--- config.mk ---
export PLATFORM = asap7
export DESIGN_NAME = status_logger_flat
export DESIGN_NICKNAME = d
export VERILOG_FILES = /design/src/rtl/status_logger_if.sv /design/src/rtl/status_logger.sv /design/src/flat_wrapper.sv
export SDC_FILE = /design/constraint.sdc
export NUM_CORES = 2
export LEC_CHECK = 0
export ABC_CLOCK_PERIOD_IN_PS = 715
export BUFFER_PORTS_ARGS = -buffer_cell BUFx4_ASAP7_75t_R
export CORE_MARGIN = 2.5
export CORE_UTILIZATION = 45
export CORNER = WC
export CTS_CLUSTER_DIAMETER = 8
export DETAILED_ROUTE_END_ITERATION = 10
export GPL_TIMING_DRIVEN = 0
export PLACE_DENSITY_LB_ADDON = 0.1
export SYNTH_ARGS = -nofsm -noshare
export SYNTH_HDL_FRONTEND = slang
export SYNTH_SLANG_ARGS = --single-unit
--- constraint.sdc ---
# times in ps, capacitances in fF
create_clock -name i_clk -period 715 [get_ports i_clk]
set_input_delay 107.25 -clock i_clk [delete_from_list [all_inputs] [get_ports i_clk]]
set_output_delay 107.25 -clock i_clk [all_outputs]
set_load 10 [all_outputs]
--- src/rtl/status_logger_if.sv ---
// status_logger_if: status stream input and replay read port of the status logger
interface status_logger_if #(
  parameter int AW = 10
);
  logic [1:0]    i_status;
  logic          i_status_valid;
  logic          i_rd_start;
  logic          i_rd_ready;
  logic [1:0]    o_rd_data;
  logic [AW-1:0] o_rd_idx;
  logic          o_rd_valid;
  logic          o_rd_last;
  modport master (
    output i_status, i_status_valid, i_rd_start, i_rd_ready,
    input  o_rd_data, o_rd_idx, o_rd_valid, o_rd_last
  );
  modport slave (
    input  i_status, i_status_valid, i_rd_start, i_rd_ready,
    output o_rd_data, o_rd_idx, o_rd_valid, o_rd_last
  );
endinterface

--- src/rtl/status_logger.sv ---
// status_logger: logs the core status stream, freezes on a terminal status and replays the log over valid/ready
module status_logger #(
  parameter int DEPTH = 1024,
  parameter int AW    = 10,
  parameter int CW    = 16
) (
  input  logic          i_clk,
  input  logic          i_rst,
  input  logic          i_clear,
  status_logger_if.slave sl,
  output logic [AW:0]   o_count,
  output logic          o_halted,
  output logic          o_full,
  output logic [1:0]    o_term_code,
  output logic [CW-1:0] o_cnt_r,
  output logic [CW-1:0] o_cnt_i,
  output logic [CW-1:0] o_drop_cnt
);
  typedef enum logic [2:0] {CAPTURE, HALT, FULL, DRAIN, DONE} state_t;
  localparam logic [AW:0] LAST = (AW+1)'(DEPTH - 1);
  state_t        state_q, state_d;
  logic [1:0]    log_mem [DEPTH];
  logic [AW:0]   count_q, count_d;
  logic          halted_q, halted_d, full_q, full_d;
  logic          rd_valid_q, rd_valid_d, rd_last_q, rd_last_d;
  logic [1:0]    term_q, term_d, rd_data_q, rd_data_d;
  logic [AW-1:0] rd_idx_q, rd_idx_d, nxt_idx;
  logic [CW-1:0] cnt_r_q, cnt_r_d, cnt_i_q, cnt_i_d, drop_q, drop_d;
  logic          capture, term, start, accept, advance;
  always_comb begin
    capture    = state_q == CAPTURE && sl.i_status_valid;
    term       = capture && sl.i_status[1];
    start      = (state_q == HALT || state_q == FULL) && sl.i_rd_start && count_q != '0;
    accept     = state_q == DRAIN && rd_valid_q && sl.i_rd_ready;
    advance    = accept && !rd_last_q;
    nxt_idx    = rd_idx_q + AW'(1);
    count_d    = count_q + (AW+1)'(capture);
    cnt_r_d    = cnt_r_q + CW'(capture && sl.i_status == 2'd0 && ~&cnt_r_q);
    cnt_i_d    = cnt_i_q + CW'(capture && sl.i_status == 2'd1 && ~&cnt_i_q);
    drop_d     = drop_q + CW'(state_q != CAPTURE && sl.i_status_valid && ~&drop_q);
    halted_d   = halted_q || term;
    full_d     = full_q || (capture && !term && count_q == LAST);
    term_d     = term ? sl.i_status : term_q;
    rd_valid_d = start || (rd_valid_q && !(accept && rd_last_q));
    rd_idx_d   = start ? '0 : advance ? nxt_idx : rd_idx_q;
    rd_data_d  = start ? log_mem[0] : advance ? log_mem[nxt_idx] : rd_data_q;
    rd_last_d  = start ? count_q == (AW+1)'(1) :
                 advance ? {1'b0, nxt_idx} == count_q - (AW+1)'(1) : rd_last_q;
    state_d    = term ? HALT :
                 capture && count_q == LAST ? FULL :
                 start ? DRAIN :
                 accept && rd_last_q ? DONE : state_q;
  end
  always_ff @(posedge i_clk) begin
    if (i_rst || i_clear) begin
      state_q    <= CAPTURE;
      count_q    <= '0;
      halted_q   <= 1'b0;
      full_q     <= 1'b0;
      term_q     <= '0;
      cnt_r_q    <= '0;
      cnt_i_q    <= '0;
      drop_q     <= '0;
      rd_valid_q <= 1'b0;
      rd_last_q  <= 1'b0;
      rd_data_q  <= '0;
      rd_idx_q   <= '0;
    end else begin
      state_q    <= state_d;
      count_q    <= count_d;
      halted_q   <= halted_d;
      full_q     <= full_d;
      term_q     <= term_d;
      cnt_r_q    <= cnt_r_d;
      cnt_i_q    <= cnt_i_d;
      drop_q     <= drop_d;
      rd_valid_q <= rd_valid_d;
      rd_last_q  <= rd_last_d;
      rd_data_q  <= rd_data_d;
      rd_idx_q   <= rd_idx_d;
    end
  end
  always_ff @(posedge i_clk) begin
    if (capture) log_mem[count_q[AW-1:0]] <= sl.i_status;
  end
  assign o_count     = count_q;
  assign o_halted    = halted_q;
  assign o_full      = full_q;
  assign o_term_code = term_q;
  assign o_cnt_r     = cnt_r_q;
  assign o_cnt_i     = cnt_i_q;
  assign o_drop_cnt  = drop_q;
  assign sl.o_rd_data  = rd_data_q;
  assign sl.o_rd_idx   = rd_idx_q;
  assign sl.o_rd_valid = rd_valid_q;
  assign sl.o_rd_last  = rd_last_q;
endmodule

--- src/flat_wrapper.sv ---
// flat-port wrapper written by rule: the top's interface ports become plain ports
module status_logger_flat 
#(
  parameter int DEPTH = 1024,
  parameter int AW    = 10,
  parameter int CW    = 16
)
  (i_clk, i_rst, i_clear, o_count, o_halted, o_full, o_term_code, o_cnt_r, o_cnt_i, o_drop_cnt, sl_i_status, sl_i_status_valid, sl_i_rd_start, sl_i_rd_ready, sl_o_rd_data, sl_o_rd_idx, sl_o_rd_valid, sl_o_rd_last);
  status_logger_if #(.AW(AW)) sl_i ();
  input  logic i_clk;
  input  logic i_rst;
  input  logic i_clear;
  output logic [AW:0] o_count;
  output logic o_halted;
  output logic o_full;
  output logic [1:0] o_term_code;
  output logic [CW-1:0] o_cnt_r;
  output logic [CW-1:0] o_cnt_i;
  output logic [CW-1:0] o_drop_cnt;
  input wire logic [$bits(sl_i.i_status)-1:0] sl_i_status;
  input wire logic [$bits(sl_i.i_status_valid)-1:0] sl_i_status_valid;
  input wire logic [$bits(sl_i.i_rd_start)-1:0] sl_i_rd_start;
  input wire logic [$bits(sl_i.i_rd_ready)-1:0] sl_i_rd_ready;
  output wire logic [$bits(sl_i.o_rd_data)-1:0] sl_o_rd_data;
  output wire logic [$bits(sl_i.o_rd_idx)-1:0] sl_o_rd_idx;
  output wire logic [$bits(sl_i.o_rd_valid)-1:0] sl_o_rd_valid;
  output wire logic [$bits(sl_i.o_rd_last)-1:0] sl_o_rd_last;
  assign sl_i.i_status = sl_i_status;
  assign sl_i.i_status_valid = sl_i_status_valid;
  assign sl_i.i_rd_start = sl_i_rd_start;
  assign sl_i.i_rd_ready = sl_i_rd_ready;
  assign sl_o_rd_data = sl_i.o_rd_data;
  assign sl_o_rd_idx = sl_i.o_rd_idx;
  assign sl_o_rd_valid = sl_i.o_rd_valid;
  assign sl_o_rd_last = sl_i.o_rd_last;
  status_logger #(.DEPTH(DEPTH), .AW(AW), .CW(CW)) u_core (.i_clk(i_clk), .i_rst(i_rst), .i_clear(i_clear), .sl(sl_i), .o_count(o_count), .o_halted(o_halted), .o_full(o_full), .o_term_code(o_term_code), .o_cnt_r(o_cnt_r), .o_cnt_i(o_cnt_i), .o_drop_cnt(o_drop_cnt));
endmodule
== Word level (Yosys, flattened, before mapping) ==
Memory sizes are Yosys's and may differ from the RTL's.
Cells that the tools add are included.

* Output and inout bits: 77
* Input bits: 8
* ROM bits: 0
* Memories kept: 1
* Register bits after elaboration: 80
* Bits in writable memories: 2048
* Word-level logic and storage cells: 80
* Latch bits: 0

* Bitwise operators: 0
* Multiply operators: 0
* Reductions and logical operators: 42
* Add/sub/neg operators: 6
* $lt $le $gt $ge: 0
* Eq/ne operators: 7
* Shifts and indexed selects: 0
* Muxes and demuxes: 10
* Divide/modulo/power cells: 0

{| class="wikitable"
|+ Memories
! name !! words !! bits a word !! rd ports !! clocked after Yosys merged registers in !! wr ports !! RTL line !! RTL
|-
| u_core.log_mem || 1024 || 2 || 2 || 0 || 1 || status_logger.sv:22 || <nowiki>logic [1:0] log_mem [DEPTH];</nowiki>
|}

{| class="wikitable"
|+ Operator list
! operator !! count
|-
| $add 16x1->16 || 3
|-
| $reduce_and 16->1 || 3
|-
| $logic_and 1x1->1 || 18
|-
| $add 11x1->11 || 1
|-
| $eq 10x11->1 || 1
|-
| $eq 11x1->1 const B || 1
|-
| $eq 11x10->1 const B || 1
|-
| $reduce_bool 11->1 || 1
|-
| $sub 11x1->11 const B || 1
|-
| $add 10x1->10 const B || 1
|-
| $mux 2 || 5
|-
| $eq 3x2->1 const B || 2
|-
| $logic_not 1->1 || 6
|-
| $reduce_bool 3->1 || 2
|-
| $logic_or 1x1->1 || 5
|-
| $mux 1 || 5
|-
| $reduce_bool 4->1 || 1
|-
| $reduce_or 2->1 || 2
|-
| $reduce_or 4->1 || 1
|-
| $eq 3x1->1 const B || 1
|-
| $logic_not 3->1 || 1
|-
| $eq 2x1->1 const B || 1
|-
| $logic_not 2->1 || 1
|-
| $reduce_bool 2->1 || 1
|}

== Logic depth before layout (Yosys ltp) ==
* Depth in word-level cells: 8
* Mapped depth: 15
* Gate-level depth less buffers: 10

== Least setup slack after synthesis ==
No wires, ideal clock.

* Path type: register to register
* From: register u_core.rd_idx_q[3], in the netlist u_core.sl.o_rd_idx[3]
* To: register u_core.rd_data_q[1], in the netlist u_core.sl.o_rd_data[1]
* Library setup time: 28.8 ps
* Arrival time: 706.2 ps
* Buffers on the path: 4
* Setup slack: -20.0 ps
* Clock period less this slack: 735.0 ps
* Stages on the path, launching flop included: 13
* Required time: 686.2 ps
* Cell sequence: DFFHQNx1 BUFx6f INVx1 XNOR2x2 BUFx2 BUFx2 BUFx2 OR3x1 AO33x2 OA21x2 OR4x1 NAND3x1 OA31x2

* Cells in the longest elaborated chain, start to end: 4

{| class="wikitable"
|+ RTL lines
! what !! RTL line !! RTL
|-
| from (decl) || status_logger.sv:27 || <nowiki>logic [AW-1:0] rd_idx_q, rd_idx_d, nxt_idx;</nowiki>
|-
| from (signal assigned) || status_logger.sv:80 || <nowiki>rd_idx_q <= rd_idx_d;</nowiki>
|-
| $add 10x1->10 || status_logger.sv:36 || <nowiki>nxt_idx = rd_idx_q + AW'(1);</nowiki>
|-
| $mem_v2 1024x2 || n/a ||
|-
| $mux 2 (2 in a row) || status_logger.sv:46 || <nowiki>rd_data_d = start ? log_mem[0] : advance ? log_mem[nxt_idx] : rd_data_q;</nowiki>
|-
| to (signal assigned) || status_logger.sv:79 || <nowiki>rd_data_q <= rd_data_d;</nowiki>
|-
| to (decl) || status_logger.sv:26 || <nowiki>logic [1:0] term_q, term_d, rd_data_q, rd_data_d;</nowiki>
|}

Every way passes these cells. The select of a mux whose other input is x is not followed.
A chain may end at the register's enable or synchronous reset.

== Worst setup path after layout ==
* From: register u_core.rd_idx_q[2], in the netlist u_core.sl.o_rd_idx[2]
* To: register u_core.rd_data_q[1], in the netlist u_core.sl.o_rd_data[1]

The elaborated chain is that of the path after synthesis.

==> impl_metrics.xml <==
<?xml version="1.0" encoding="UTF-8"?>
<metrics>
  <group name="run_status">
    <metric name="status" unit="">finished with violations</metric>
    <metric name="violations_in_the_final_reports" unit="">negative setup slack</metric>
  </group>
  <group name="clock_network">
    <metric name="cts_buffers" unit="">162</metric>
    <metric name="cts.htree.levels" unit="">4</metric>
    <metric name="max-clock-path-buffers" unit="">4</metric>
    <metric name="worstSkewPairLatency" unit="ps">180</metric>
    <metric name="cts_tree" unit="">done</metric>
    <metric name="cts.sink_count" unit="">2128</metric>
    <metric name="clockRootBuffer" unit="">BUFx16f_ASAP7_75t_R</metric>
    <metric name="clkSlewWorstSetupHoldPaths" unit="ps">20</metric>
  </group>
  <group name="yosys">
    <metric name="syn_area_cell" unit="µm²">0.130</metric>
    <metric name="synth.ff_latch_count" unit="">2128</metric>
    <metric name="post_synthesis_instance_total" unit="">11600</metric>
    <metric name="synthesized_area_fraction_occupied_by_and_or_nand_nor_cells" unit="%">21.7</metric>
    <metric name="largest_family_of_logic_cells_by_synthesized_area" unit="">compound AO/OA/AOI/OAI gates</metric>
    <metric name="synth-adder-area-share" unit="%">0</metric>
    <metric name="synth_compound_area_share" unit="%">30.9</metric>
    <metric name="synthFlopType" unit="">DFFHQNx1_ASAP7_75t_R</metric>
    <metric name="yosysTopAreaCell" unit="">DFFHQNx1_ASAP7_75t_R</metric>
    <metric name="post_synthesis_xor_xnor_area_fraction" unit="%">0.395</metric>
    <metric name="netlist.area_leader.share" unit="%">41.0</metric>
    <metric name="yosysWarnings" unit="">1</metric>
    <metric name="post_synth_instance_area" unit="µm²">1510</metric>
    <metric name="synth_nets" unit="">11600</metric>
    <metric name="synth.top_cells.by_area" unit="">DFFHQNx1_ASAP7_75t_R 41%, OA21x2_ASAP7_75t_R 13%, NAND2x1_ASAP7_75t_R 8.8%</metric>
    <metric name="synth-async-reset-ratio" unit="%">0</metric>
    <metric name="netlist-cell-type-count" unit="">39</metric>
    <metric name="ys_seq_area_share" unit="%">41.0</metric>
  </group>
  <group name="sta">
    <metric name="achievable-frequency" unit="MHz">1200</metric>
    <metric name="setup_ws_final" unit="ps">-116</metric>
    <metric name="final.min_clock_period" unit="ps">831</metric>
    <metric name="setup-violations-final" unit="">527</metric>
    <metric name="max_slew_margin" unit="%">17.4</metric>
    <metric name="rsz_0062_raised_after_global_routing" unit="">true</metric>
    <metric name="post_route_hold_slack" unit="ps">44.6</metric>
    <metric name="report.final.slew_viol_count" unit="">0</metric>
    <metric name="worst_pin_slew" unit="ps">264</metric>
    <metric name="final_hold_viol_count" unit="">0</metric>
    <metric name="fin_crit_sh" unit="%">116</metric>
    <metric name="finClkSkew" unit="ps">21.2</metric>
  </group>
  <group name="power_and_ir_drop">
    <metric name="power_leakage" unit="µW">26.9</metric>
    <metric name="cellPowerDensity" unit="nW/µm²">3710</metric>
    <metric name="vdd_drop_max" unit="V">0.00317</metric>
    <metric name="clock_power_share" unit="%">53.5</metric>
    <metric name="switching_share" unit="%">21.9</metric>
    <metric name="switchingPower" unit="µW">1390</metric>
    <metric name="comb_power_share" unit="%">2.4</metric>
    <metric name="cellInternalPower" unit="µW">4910</metric>
    <metric name="seqPwrFrac" unit="%">44.1</metric>
  </group>
  <group name="hold_path">
    <metric name="hp-class" unit="">primary input to flip-flop</metric>
    <metric name="whs_path_depth" unit="">5</metric>
    <metric name="min_from" unit="">sl_i_status_valid</metric>
    <metric name="hold-path-endpoint" unit="">u_core.o_drop_cnt[0]</metric>
  </group>
  <group name="detailed_routing">
    <metric name="via_density_per_instance" unit="">11.5</metric>
    <metric name="dr.first_iter.drc_count" unit="">4461</metric>
    <metric name="wl_m2" unit="mm">23.6</metric>
    <metric name="post_drt_wl_per_cell" unit="µm">7.34</metric>
    <metric name="firstDrtPassIters" unit="">7</metric>
    <metric name="routed_wire_length" unit="mm">94.2</metric>
    <metric name="m3RoutedLength" unit="mm">36.1</metric>
    <metric name="remaining_drc_errors" unit="">0</metric>
    <metric name="routed-wl-m4" unit="mm">22.1</metric>
    <metric name="dr_vias" unit="">148000</metric>
    <metric name="drtAntennaViolNets" unit="">0</metric>
  </group>
  <group name="placed_design">
    <metric name="detailed_place_hpwl" unit="mm">63.2</metric>
    <metric name="buffer_ports.inserted" unit="">83</metric>
    <metric name="routabilityCongestion" unit="">0.812</metric>
    <metric name="placement.cell_area" unit="µm²">1540</metric>
  </group>
  <group name="layout">
    <metric name="area_growth" unit="%">12.5</metric>
    <metric name="ff_latch_area" unit="µm²">621</metric>
    <metric name="final_layout_size_suffix_gt1_share" unit="%">37.6</metric>
    <metric name="filler_cell_count" unit="">16900</metric>
    <metric name="postLayoutCellArea" unit="µm²">1700</metric>
    <metric name="final_net_count" unit="">12100</metric>
    <metric name="antenna_cells" unit="">0</metric>
    <metric name="finalCoreUtilization" unit="%">50.8</metric>
    <metric name="multiInputGateArea" unit="µm²">804</metric>
  </group>
  <group name="floorplan">
    <metric name="die-width" unit="µm">63.0</metric>
    <metric name="top_level_ports" unit="">85</metric>
    <metric name="die_area" unit="µm²">3970</metric>
    <metric name="core_region_area" unit="µm²">3350</metric>
    <metric name="start_util" unit="%">45.2</metric>
    <metric name="fp-row-count" unit="">214</metric>
    <metric name="dieHeight" unit="µm">63.0</metric>
  </group>
  <group name="grt">
    <metric name="gr-usage-all-layers" unit="%">26.8</metric>
    <metric name="congestion_overflow_gr" unit="">0</metric>
    <metric name="grt_pass1_wl" unit="mm">113</metric>
    <metric name="vias_in_the_first_global_route" unit="">109000</metric>
    <metric name="grt_max_degree" unit="">24</metric>
  </group>
  <group name="setup_path">
    <metric name="critPathLaunchType" unit="">flip-flop</metric>
    <metric name="crit-reg2reg-capture" unit="">u_core.sl.o_rd_data[1]</metric>
    <metric name="critical_path_required" unit="ps">876</metric>
    <metric name="cp_max_fo" unit="">10</metric>
    <metric name="cp_data_arrival_time" unit="ps">992</metric>
    <metric name="timing_worst_setup_path_type" unit="">flip-flop to flip-flop</metric>
    <metric name="crit_path_end_kind" unit="">flip-flop</metric>
    <metric name="r2r_start" unit="">u_core.sl.o_rd_idx[2]</metric>
    <metric name="r2r.worst_path.cells" unit="">11</metric>
    <metric name="ff2ff_setup_slack" unit="ps">-116</metric>
  </group>
  <group name="flow_run">
    <metric name="drv.max_cap_violation_count" unit="">0</metric>
  </group>
</metrics>
-- cell type report --
class,instances,share of cell area (%)
buffer,1077,7.03
clock buffer,224,4.85
clock inverter,70,0.968
inverter,267,0.698
multi-input combinational,8159,47.2
sequential,2128,36.5
tap,644,1.10
timing repair buffer,266,1.63
-- kinds of logic after synthesis --
logic type             count (synthesis)
AND/OR/NAND/NOR                     3729
XOR/XNOR                              37
flip-flops                          2128
AO/OA/AOI/OAI                       4393
buffers and inverters               1345
-- power by group through the flow --
stage               Combinational [µW]  Clock [µW]  Sequential, µW
CTS                                143        3310            2790
global placement                   139           0            2880
global route                       148        3400            2780
finish                             154        3380            2790
floorplan                         94.0           0            2880
detailed placement                 139           0            2880
-- worst max-delay path by stage --
| stage | end | slack [ps] | start |
|---|---|---|---|
| 2_1_floorplan | u_core.sl.o_rd_data[1] | 19 | u_core.sl.o_rd_idx[2] |
| 3_5_place_dp | u_core.sl.o_rd_data[0] | -321 | u_core.sl.o_rd_idx[0] |
| 4_1_cts | u_core.sl.o_rd_data[0] | -49 | u_core.sl.o_rd_idx[1] |
| 6_report | u_core.sl.o_rd_data[1] | -116 | u_core.sl.o_rd_idx[2] |
| 5_1_grt | u_core.sl.o_rd_data[0] | -74 | u_core.sl.o_rd_idx[1] |
| 3_3_place_gp | u_core.sl.o_rd_data[0] | -324 | u_core.sl.o_rd_idx[0] |
-- worst max-delay path, cell delays in order (launching register included) --
cell and delay, ps:
DFFHQNx1_ASAP7_75t_R 114, NOR3x2_ASAP7_75t_R 68, XNOR2x2_ASAP7_75t_R 75, BUFx6f_ASAP7_75t_R 45, BUFx10_ASAP7_75t_R 68, BUFx4f_ASAP7_75t_R 54
OR3x1_ASAP7_75t_R 66, AO32x1_ASAP7_75t_R 50, AO22x1_ASAP7_75t_R 58, OA21x2_ASAP7_75t_R 58, AOI211x1_ASAP7_75t_R 42, OA31x2_ASAP7_75t_R 55
-- state kept, by name, summed over array words and instances (netlist names) --
| name | cells |
|---|---|
| u_core.sl.o_rd_idx | 10 |
| u_core.sl.o_rd_valid | 1 |
| u_core.o_cnt_i | 16 |
| u_core.o_drop_cnt | 16 |
| u_core.o_full | 1 |
| u_core.o_halted | 1 |
| u_core.sl.o_rd_last | 1 |
| u_core.o_cnt_r | 16 |
| u_core.sl.o_rd_data | 2 |
| u_core.state_q | 3 |
| u_core.log_mem | 2048 |
| u_core.o_count | 11 |
| u_core.o_term_code | 2 |
-- per-layer routing --
layer	track usage, %	part of all wire (%)
M2	46.4	25
M3	44.6	38
M4	25.5	23
M5	17.4	11
M6	1.37	1.6
M7	0.414	0.22
-- layout by cell type (no fill, tap or decap), types with 39 or more instances in the layout --
cell type / n
DFFHQNx1_ASAP7_75t_R: 2128
OA21x2_ASAP7_75t_R: 1880
NAND2x1_ASAP7_75t_R: 1507
AO21x1_ASAP7_75t_R: 999
BUFx2_ASAP7_75t_R: 745
NOR2x1_ASAP7_75t_R: 562
AND3x1_ASAP7_75t_R: 519
AOI21x1_ASAP7_75t_R: 487
OR3x1_ASAP7_75t_R: 435
AND2x2_ASAP7_75t_R: 372
OA211x2_ASAP7_75t_R: 267
INVx1_ASAP7_75t_R: 262
OR2x2_ASAP7_75t_R: 239
AO22x1_ASAP7_75t_R: 189
BUFx24_ASAP7_75t_R: 164
BUFx6f_ASAP7_75t_R: 156
OAI21x1_ASAP7_75t_R: 149
AO32x1_ASAP7_75t_R: 143
BUFx12f_ASAP7_75t_R: 134
BUFx3_ASAP7_75t_R: 125
AO221x1_ASAP7_75t_R: 99
BUFx4f_ASAP7_75t_R: 89
BUFx4_ASAP7_75t_R: 87
OA22x2_ASAP7_75t_R: 55
BUFx10_ASAP7_75t_R: 41
OR4x1_ASAP7_75t_R: 39
-- stage by stage --
stage | cells | total power [µW] | setup WS, ps | setup TNS (ps)
6_report | 12800 | 6320 | -116 | -7097
4_1_cts | 12800 | 6240 | -49.2 | -109
3_5_place_dp | 12400 | 3020 | -321 | -67268
3_3_place_gp | 12400 | 3020 | -324 | -72093
2_1_floorplan | 11600 | 2970 | 19.2 | 0
5_1_grt | 12800 | 6340 | -74.0 | -164
-- cells in the mapped netlist, drive strengths merged, types with 4 or more instances --
master  count
OAI21     149
INV       267
AO22      189
OR2       240
AO33       13
OA33       16
AND5        5
OR4        39
AND3      526
XNOR2      36
AO222       5
AOI22      23
NOR2      563
OA21     1880
AOI211     16
BUF      1078
OA22       55
AO21     1001
OR3       435
AOI21     487
AND4        8
OA211     267
NOR3        4
NAND2    1521
AO32      143
AO221     100
OA222      16
OA31        4
OAI22      27
DFFHQN   2128
AND2      382
-- timing repair --
action / CTS / global route
setup endpoints to repair: 1332 / 316
hold endpoints to repair: 1 / 0
gates cloned: 10 / 2
setup buffers: 149 / 9
resized for setup: 1780 / 61
pin swaps: 57 / 9
hold buffers: 1 / 0
Power figures use the tool's default switching activity.
